File: src/rtl/mem_stage_pkg.sv
// Shared decode constants, NOP encoding and the memory-stage FSM state type.
package mem_stage_pkg;

  localparam logic [6:0]  OP_LOAD   = 7'b0000011;
  localparam logic [6:0]  OP_STORE  = 7'b0100011;

  localparam logic [2:0]  F3_B      = 3'b000;
  localparam logic [2:0]  F3_H      = 3'b001;
  localparam logic [2:0]  F3_W      = 3'b010;
  localparam logic [2:0]  F3_BU     = 3'b100;
  localparam logic [2:0]  F3_HU     = 3'b101;

  localparam logic [31:0] NOP_INSTR = 32'h00000013;

  typedef enum logic {IDLE, WAIT} mem_state_t;

endpackage

File: src/rtl/mem_stage_load_align.sv
// Combinational load formatter: picks the addressed lane and sign/zero-extends it.
module load_align
  import mem_stage_pkg::*;
#(
  parameter int XLEN = 32
) (
  input  logic [XLEN-1:0] dmem_rdata,
  input  logic [1:0]      addr,
  input  logic [2:0]      funct3,
  output logic [XLEN-1:0] result
);

  logic [15:0] lane;

  assign lane = 16'(dmem_rdata >> {addr, 3'b000});

  always_comb begin
    result = dmem_rdata;
    case (funct3)
      F3_B:    result = {{(XLEN-8){lane[7]}}, lane[7:0]};
      F3_BU:   result = {{(XLEN-8){1'b0}}, lane[7:0]};
      F3_H:    result = {{(XLEN-16){lane[15]}}, lane};
      F3_HU:   result = {{(XLEN-16){1'b0}}, lane};
      default: result = dmem_rdata;
    endcase
  end

endmodule

File: src/rtl/mem_stage.sv
// Memory pipeline stage: drives data-memory req/ack accesses, stalls upstream
// while an access is outstanding, and loads the MEM/WB registers.
module mem_stage
  import mem_stage_pkg::*;
#(
  parameter int XLEN           = 32,
  parameter int REG_ADDR_WIDTH = 5,
  parameter int TIMEOUT        = 16
) (
  input  logic                      clk,
  input  logic                      rst,
  input  logic [XLEN-1:0]           pc_mem,
  input  logic [XLEN-1:0]           alu_mem,
  input  logic [XLEN-1:0]           rs2_mem,
  input  logic [XLEN-1:0]           instr_mem,
  input  logic [REG_ADDR_WIDTH-1:0] rd_addr_mem,
  output logic [XLEN-1:0]           forward_mem,
  output logic                      stall_mem,
  output logic                      dmem_req,
  output logic                      dmem_we,
  output logic [XLEN-1:0]           dmem_addr,
  output logic [3:0]                dmem_be,
  output logic [XLEN-1:0]           dmem_wdata,
  input  logic                      dmem_ack,
  input  logic [XLEN-1:0]           dmem_rdata,
  output logic [XLEN-1:0]           pc_wb,
  output logic [XLEN-1:0]           result_wb,
  output logic [XLEN-1:0]           instr_wb,
  output logic [REG_ADDR_WIDTH-1:0] rd_addr_wb,
  output logic                      misalign_wb,
  output logic                      bus_err_wb
);

  localparam int              CNT_W    = $clog2(TIMEOUT);
  localparam logic [CNT_W-1:0] CNT_LAST = CNT_W'(TIMEOUT - 1);

  mem_state_t       state;
  logic [CNT_W-1:0] cnt;

  logic [6:0]      opcode;
  logic [2:0]      funct3;
  logic            is_load, is_store, misalign, aligned_op, timeout_hit;
  logic [XLEN-1:0] load_res;

  assign opcode   = instr_mem[6:0];
  assign funct3   = instr_mem[14:12];
  assign is_load  = (opcode == OP_LOAD);
  assign is_store = (opcode == OP_STORE);

  // H/HU need halfword alignment, W needs word alignment; B/BU never misalign.
  assign misalign   = (is_load || is_store) &&
                      (((funct3[1:0] == 2'b01) && alu_mem[0]) ||
                       ((funct3 == F3_W) && (alu_mem[1:0] != 2'b00)));
  assign aligned_op = (is_load || is_store) && !misalign;

  assign timeout_hit = (state == WAIT) && !dmem_ack && (cnt == CNT_LAST);

  assign forward_mem = alu_mem;
  assign dmem_addr   = {alu_mem[XLEN-1:2], 2'b00};
  assign dmem_we     = is_store;
  assign dmem_req    = !rst && ((state == WAIT) || aligned_op);
  assign stall_mem   = !rst && (((state == IDLE) && aligned_op && !dmem_ack) ||
                                ((state == WAIT) && !dmem_ack && !timeout_hit));

  always_comb begin
    dmem_be    = 4'b1111;
    dmem_wdata = rs2_mem;
    case (funct3[1:0])
      2'b00: begin
        dmem_be    = 4'b0001 << alu_mem[1:0];
        dmem_wdata = {4{rs2_mem[7:0]}};
      end
      2'b01: begin
        dmem_be    = 4'b0011 << alu_mem[1:0];
        dmem_wdata = {2{rs2_mem[15:0]}};
      end
      default: begin
        dmem_be    = 4'b1111;
        dmem_wdata = rs2_mem;
      end
    endcase
  end

  load_align #(.XLEN(XLEN)) u_load_align (
    .dmem_rdata (dmem_rdata),
    .addr       (alu_mem[1:0]),
    .funct3     (funct3),
    .result     (load_res)
  );

  // MEM/WB boundary and access FSM
  always_ff @(posedge clk) begin
    if (rst) begin
      state       <= IDLE;
      cnt         <= '0;
      pc_wb       <= '0;
      result_wb   <= '0;
      instr_wb    <= XLEN'(NOP_INSTR);
      rd_addr_wb  <= '0;
      misalign_wb <= 1'b0;
      bus_err_wb  <= 1'b0;
    end else begin
      case (state)
        IDLE: if (aligned_op && !dmem_ack) begin
          state <= WAIT;
          cnt   <= '0;
        end
        WAIT: if (dmem_ack || timeout_hit) state <= IDLE;
              else                          cnt   <= cnt + 1'b1;
        default: state <= IDLE;
      endcase

      pc_wb <= pc_mem;
      if (stall_mem) begin
        result_wb   <= '0;
        instr_wb    <= XLEN'(NOP_INSTR);
        rd_addr_wb  <= '0;
        misalign_wb <= 1'b0;
        bus_err_wb  <= 1'b0;
      end else begin
        instr_wb    <= instr_mem;
        misalign_wb <= misalign;
        bus_err_wb  <= timeout_hit;
        if (misalign || timeout_hit) begin
          result_wb  <= '0;
          rd_addr_wb <= '0;
        end else if (is_load) begin
          result_wb  <= load_res;
          rd_addr_wb <= rd_addr_mem;
        end else if (is_store) begin
          result_wb  <= alu_mem;
          rd_addr_wb <= '0;
        end else begin
          result_wb  <= alu_mem;
          rd_addr_wb <= rd_addr_mem;
        end
      end
    end
  end

endmodule
File: config.mk
export PLATFORM = ihp-sg13g2
export DESIGN_NAME = mem_stage
export DESIGN_NICKNAME = d
export VERILOG_FILES = /design/src/rtl/mem_stage_pkg.sv /design/src/rtl/mem_stage_load_align.sv /design/src/rtl/mem_stage.sv
export SDC_FILE = /design/constraint.sdc
export NUM_CORES = 1
export LEC_CHECK = 0
export ABC_CLOCK_PERIOD_IN_PS = 2020
export BUFFER_PORTS_ARGS = -buffer_cell sg13g2_buf_2
export CORE_MARGIN = 24
export CORE_UTILIZATION = 49
export CTS_BUF_LIST = sg13g2_buf_8
export DETAILED_ROUTE_END_ITERATION = 8
export GPL_ROUTABILITY_DRIVEN = 0
export PLACE_DENSITY = 0.89
export SLEW_MARGIN = 20
export SYNTH_ARGS = -nofsm -noshare
export SYNTH_HDL_FRONTEND = slang
export SYNTH_SLANG_ARGS = --single-unit
File: constraint.sdc
create_clock -name clk -period 2.02 [get_ports clk]
set_clock_uncertainty 0.15 [all_clocks]
set_input_delay 0.202 -clock clk [delete_from_list [all_inputs] [get_ports clk]]
set_output_delay 0.202 -clock clk [all_outputs]
set_load 0.05 [all_outputs]
* After elaboration in Yosys (flattened, before gate mapping)
Index checks and enable logic that the tools add are counted.
Word-level totals: register bits after elaboration 108, output and inout port bits 206
Operators by class: reductions and logical operators 28, eq/ne operators 10, shifts and indexed selects 3, multiplexer cells 12, add/sub/neg operators 1, bitwise logic cells 1
Operator list (number):
- $pmux 32 s4 | 1
- $pmux 32 s2 | 1
- $mux 32 | 1
- $shr 32x5->16 | 1
- $pmux 4 s2 | 2
- $logic_and 1x1->1 | 12
- $mux 5 | 2
- $mux 4 | 2
- $eq 7x2->1 const B | 1
- $eq 7x6->1 const B | 1
- $eq 3x3->1 const B | 2
- $logic_or 1x1->1 | 6
- $add 4x1->4 const B | 1
- $eq 4x4->1 const B | 1
- $logic_not 1->1 | 4
- $shl 1x2->4 const A | 1
- $shl 2x2->4 const A | 1
- $eq 3x1->1 const B | 1
- $eq 3x2->1 const B | 1
- $logic_not 3->1 | 1
- $reduce_or 3->1 | 1
- $eq 2x1->1 const B | 1
- $logic_not 2->1 | 1
- $mux 1 | 2
- other kinds (7) | 7

* Longest topological paths before layout
Gate-level depths: netlist of run 1.
depth after elaboration 11, mapped depth 9, depth with buffers taken out 5

* By module
From an unflattened synthesis of run 1, not the netlist that was laid out.
Unflattened totals: cell total of the unflattened synthesis 648, area, all modules 10629.0 um2
Modules (own cells, without submodules):
- mem_stage | sequential area each 5290.8 um2, area each 9248.6 um2, instances 1, cells an instance 543
- load_align | sequential area each 0.0 um2, area each 1380.4 um2, instances 1, cells an instance 105

* Worst setup path after synthesis of run 1
No wires, ideal clock.
path kind in2out, start input instr_mem[6], end output stall_mem, buffers on the path 3, slack 0.466 ns, arrival 1.202 ns, stages on the path 8, data required time 1.668 ns, cells stage by stage nor4_2 -> nand2_2 -> or3_1 -> buf_4 -> a21oi_2 -> buf_8 -> buf_8 -> and2_1
On the way: cells in the longest elaborated chain, start to end 9
Ends and longest elaborated chain:
- from (decl) | RTL line mem_stage.sv:15 | input logic [XLEN-1:0] instr_mem,
- $eq 7x2->1 or $eq 7x6->1 (tied branches) | RTL line mem_stage.sv:47, mem_stage.sv:48
- $logic_or 1x1->1 * | RTL line mem_stage.sv:51, mem_stage.sv:54
- $logic_and 1x1->1 | RTL line mem_stage.sv:51 | assign misalign = (is_load || is_store) &&
- $logic_not 1->1 | RTL line mem_stage.sv:54 | assign aligned_op = (is_load || is_store) && !misalign;
- $logic_and 1x1->1 * | RTL line mem_stage.sv:54
- $logic_and 1x1->1 * (2 in a row) | RTL line mem_stage.sv:62 | assign stall_mem = !rst && (((state == IDLE) && aligned_op && !dmem_ack) ||
- $logic_or 1x1->1 * | RTL line mem_stage.sv:62
- $logic_and 1x1->1 * | RTL line mem_stage.sv:62
- to (decl) | RTL line mem_stage.sv:18 | output logic stall_mem,
Every way passes the cells marked *; elsewhere a longest branch is shown, timed or not.

* Final worst setup path of run 1
Same ends and word-level chain as after synthesis.

==> qor.yml, run 1 <==
synth.distinct_cells: 31
worstSkewPairLatency_ns: 0.23
tightest_slew_ns: 0.373
first_pass_iters: 5
fmax_mhz: 518
cts_setup_buffers: 0
ioPinCount: 374
grt_pass1_vias: 5948
path_buf_inv: 3
cts_buffers: 17
dp_cells: 1018
syn_inst: 601
clock_sinks: 108
synth_warnings: 1
p_switching_w: 0.00126
crit_top_cell: "buf_2"
grt_use_total: 0.138
drive_above_1_share: 0.363
worst-path-max-fanout: 5
grt_remaining_overflow: 0
clockBufferDepth: 2
cp_top_family: "simple AND/OR/NAND/NOR gates"
fin_cells: 1100
first_iter_violations: 471
num_rows: 36
worstPathCellList: "dlygate4sd3_1 > buf_2 > nor4_2 > nand2_2 > or3_1 > a21oi_2 > and2_1 > buf_2"
fp.dieH_um: 189
setup_viol: 0
slew_headroom: 0.851
synth_top_cell_area_share: 0.540
wire_per_inst_um: 34.6
cts_root_buf: "buf_8"
hold_viol: 0
routed_wl_um: 38100
p_int_w: 0.00397
synth.cell_area_mm2: 0.00980
power_density_mw_per_mm2: 353
p_leak_nw: 401
min_period_ns: 1.93
hp-start: "instr_mem[19]"
max-vdd-ir-drop_v: 0.00316
whs_path_depth: 3
grt_pass1_wl_um: 52700
pwr-share-seq: 0.577
clock_power_share: 0.224
area_growth_pct: 50.9
setup_tns_ns: 0
num_tap_cells: 0
min_path_type: "in -> reg"
port_buffers: 371
fin_crit_sh: 0.955
start_util: 0.510
rsz0062_at_grt: "false"
slowest_delay_ns: 0.36
routed_via_density: 5.49
die_w_um: 189
hold_path_end: "instr_wb[19]"
drc: 0
drv_fanout: 1
post-route-util: 0.770
path_clk_slew_ns: 0.04
vias: 6043
antenna_found_initial: 0
dp_hpwl_um: 27900
r2r_cells: 7
maxCapViolCount: 0
switching_share: 0.240
seq_area_frac_synth: 0.540
startpoint_type: "input port"
h-tree-depth: 4
ant_nets: 0
timing.rr.end: "instr_wb[31]"
netlist_top_cells_area: "dfrbpq_1, buf_1, nor2b_1, mux2_1, nor3_1"
core_area_mm2: 0.0192
critical_path_class: "in -> out"
status: "finished with violations"
grt_start_max_net_pins: 17
synth_seq_cells: 108
cp.required_ns: 1.67
rrSetupSlack_ns: 0.57
num-nets-final: 1266
synth_area_leader_cell: "dfrbpq_1"
diodes: 0
synthFlopType: "dfrbpq_1"
cts_tree: "done"
slew_violations: 0
p_comb_frac: 0.199
r2r_start: "state"
synth.top_cells.by_count: "dfrbpq_1, buf_1, inv_1"
yosysMostFrequentCell: "dfrbpq_1"
critPathSlowestCell: "dlygate4sd3_1"
violations: "max-fanout violations"
critPathCaptureType: "output pin"
syn_avg_cell_area_um2: 16.3
crit_arrival_ns: 1.58
dieArea_mm2: 0.0359
## worst max path at each step
stage / startpoint / to / slack, ns / cells after the start
finish: instr_mem[6] / stall_mem / 0.09 / 8
global route: instr_mem[6] / stall_mem / 0.008 / 8
CTS: instr_mem[6] / stall_mem / 0.09 / 8
detailed placement: instr_mem[6] / instr_wb[1] / 0.34 / 8
global placement: instr_mem[6] / result_wb[30] / 0.38 / 7
floorplan: instr_mem[6] / stall_mem / 0.47 / 8
## cell families after synthesis
logic type | after synthesis | synth area share
buffers and inverters | 169 | 0.129
muxes | 20 | 0.0370
AOI/OAI and AO/OA | 84 | 0.0923
DFF | 108 | 0.540
other | 2 | 0.00148
and+or+nand+nor | 218 | 0.200
## worst min-delay path: stages
cell,delay (ns)
buf_2,0.07
inv_1,0.04
nor3_1,0.04
## stage by stage
stage	power [W]	setup WS, ns	instance area, µm²	hold slack (ns)
floorplan	0.00363	0.466	10600	0.138
global placement	0.00395	0.381	13400	0.165
detailed placement	0.00396	0.337	13400	0.178
CTS	0.00516	0.0949	14800	0.00158
global route	0.00536	0.00786	14800	0.00429
finish	0.00522	0.0902	14800	0.0135
## layout by cell type (no fill, tap or decap), types with 14 or more instances in the layout
master         synthesis  layout
buf_2                 13     373
dfrbpq_1             108     108
tiehi                  1     108
dlygate4sd3_1          0      61
inv_1                 54      58
buf_1                 93      50
nand2_1               47      47
nor2b_1               42      42
nor3_1                40      40
o21ai_1               32      32
a221oi_1              22      22
and2_1                21      21
a21oi_1               21      21
mux2_1                20      20
buf_8                  6      17
nor2_1                14      14
## repair_timing
item                                    in CTS  in global routing
hold endpoints to repair                    60                  1
endpoints found under the setup margin       0                  0
hold buffers                                60                  1
gates resized for setup                      0                  0
## area by class of cell
type	count	area, µm²
timing repair buffer	484	4740
fill	796	4420
multi-input combinational	322	3230
tie	110	798
sequential	108	5290
inverter	55	301
clock inverter	4	21.8
clock buffer	17	401
## power by group through the flow
stage,clock network (W),registers (W),logic (W)
2_1_floorplan,0,0.00321,0.000416
3_3_place_gp,0,0.00303,0.000917
3_5_place_dp,0,0.00303,0.000929
4_1_cts,0.00114,0.00301,0.00101
5_1_grt,0.00125,0.00302,0.00109
6_report,0.00117,0.00301,0.00104
## registers in the layout (all words and copies together), names as in the netlist
name / cells
cnt: 4
instr_wb: 32
bus_err_wb: 1
pc_wb: 32
misalign_wb: 1
state: 1
result_wb: 32
rd_addr_wb: 5
## metal layers
metal	GRT usage	wire [µm]
Metal3	0.209	16500
Metal2	0.356	19300
Metal4	0.00395	2250
Metal5	0	42
Note: power is estimated with default switching activity, not from simulation.
==> run 2, diff against run 1 <==
REMOVE_ABC_BUFFERS = 1   (was unset)
==> qor.yml, run 2 (same netlist as run 1, synthesis figures left out) <==
cp_top_family: "buffers and inverters"
place_ws_ns: 0.337
area_growth_pct: 50.9
diodes: 0
top_regs: "instr_wb: 32 flops, pc_wb: 32 flops, result_wb: 32 flops"
pwr-share-seq: 0.582
antenna_found_initial: 0
routed_wl_um: 35100
setup_ws_ns: 0.144
status: "finished with violations"
path_buf_inv: 3
layout_commonest_cell: "buf_2"
drv_fanout: 1
setup_viol: 0
start_util: 0.510
num-nets-final: 1265
grt_remaining_overflow: 0
grt_pass1_wl_um: 49300
num_rows: 36
wire_per_inst_um: 31.9
fin_crit_sh: 0.929
num_tap_cells: 0
fp.dieH_um: 189
routed_via_density: 5.24
drive_above_1_share: 0.361
p_comb_frac: 0.199
hold_viol: 0
slew_headroom: 0.846
max-vdd-ir-drop_v: 0.00468
core_area_mm2: 0.0192
slowest_delay_ns: 0.37
die_w_um: 189
layout_common_cells: "buf_2, dfrbpq_1, tiehi"
p_leak_nw: 401
grt_pass1_vias: 5893
worstPathCellList: "dlygate4sd3_1 > buf_2 > and2_1 > nand2_2 > or3_1 > a21oi_2 > and2_1 > buf_2"
setup_tns_ns: 0
min_path_type: "in -> reg"
dp_hpwl_um: 27300
rrSetupSlack_ns: 0.60
rsz0062_at_grt: "false"
port_buffers: 371
path_clk_slew_ns: 0.03
critical_path_class: "in -> out"
grt_use_total: 0.127
violations: "max-fanout violations"
cts_root_buf: "buf_8"
tightest_slew_ns: 0.385
p_switching_w: 0.00121
first_iter_violations: 430
postLayoutCellArea_mm2: 0.0148
crit_arrival_ns: 1.52
ioPinCount: 374
drc: 0
ant_nets: 0
critPathSlowestCell: "dlygate4sd3_1"
cts_buffers: 17
first_pass_iters: 5
dieArea_mm2: 0.0359
power_density_mw_per_mm2: 350
p_int_w: 0.00397
h-tree-depth: 4
slew_violations: 0
fmax_mhz: 533
clock_power_share: 0.219
switching_share: 0.233
startpoint_type: "input port"
maxCapViolCount: 0
vias: 5756
grt_start_max_net_pins: 17
critPathCaptureType: "output pin"
cp.required_ns: 1.67
min_period_ns: 1.88
worstSkewPairLatency_ns: 0.23
cts_tree: "done"
clock_sinks: 108
clockBufferDepth: 2
placed_area_mm2: 0.0133
worst-path-max-fanout: 6
-- run 2: cell types whose count changed in the layout (fill, tap and decap cells not counted) --
cell | before | now
dlygate4sd3_1 | 61 | 63
buf_1 | 50 | 49
buf_2 | 373 | 371
-- run 2: what timing repair did --
item | in CTS | in global routing
setup buffers | 0 | 0
hold buffers | 58 | 5
gates resized for setup | 0 | 0
hold endpoints to repair | 58 | 5
-- run 2: per-stage QoR --
step | cells | hold slack (ns) | total power, W | util
after global routing | 1099 | 0.000325 | 0.00533 | 0.770
after detailed placement | 1015 | 0.170 | 0.00396 | 0.695
after floorplan | 595 | 0.105 | 0.00344 | -
after global placement | 1015 | 0.159 | 0.00394 | 0.695
final | 1099 | 0.0139 | 0.00518 | 0.770
after CTS | 1094 | 0.000761 | 0.00515 | 0.766
-- run 2: final timing paths --
path | startpoint | end | cells past startpoint
worst max-delay path | instr_mem[0] | stall_mem | 8
worst min-delay path | rst | instr_wb[16] | 2
worst max register to register | state | result_wb[27] | 6
worst min register to register | cnt[3] | cnt[3] | 2
-- run 2: area by class of cell --
| class | instances | area [µm²] |
|---|---|---|
| sequential | 108 | 5290 |
| timing repair buffer | 483 | 4750 |
| fill | 789 | 4410 |
| multi-input combinational | 322 | 3230 |
| tie | 110 | 798 |
| clock buffer | 17 | 401 |
| inverter | 55 | 301 |
| clock inverter | 4 | 21.8 |
-- run 2: routing by layer --
metal   wire (µm)  vias to the layer above  track usage  part of all wire
Metal1          -                     2868            -                 -
Metal3      16500                      195        0.206              0.47
Metal5          6                        -            0           0.00017
Metal2      17400                     2691        0.310              0.49
Metal4       1210                        2      0.00234             0.034
-- run 2: power by group through the flow --
| stage | clock (W) | combinational (W) | sequential (W) |
|---|---|---|---|
| 2_1_floorplan | 0 | 0.000234 | 0.00321 |
| 3_3_place_gp | 0 | 0.000912 | 0.00303 |
| 3_5_place_dp | 0 | 0.000924 | 0.00304 |
| 4_1_cts | 0.00114 | 0.000998 | 0.00301 |
| 5_1_grt | 0.00123 | 0.00108 | 0.00301 |
| 6_report | 0.00113 | 0.00103 | 0.00301 |
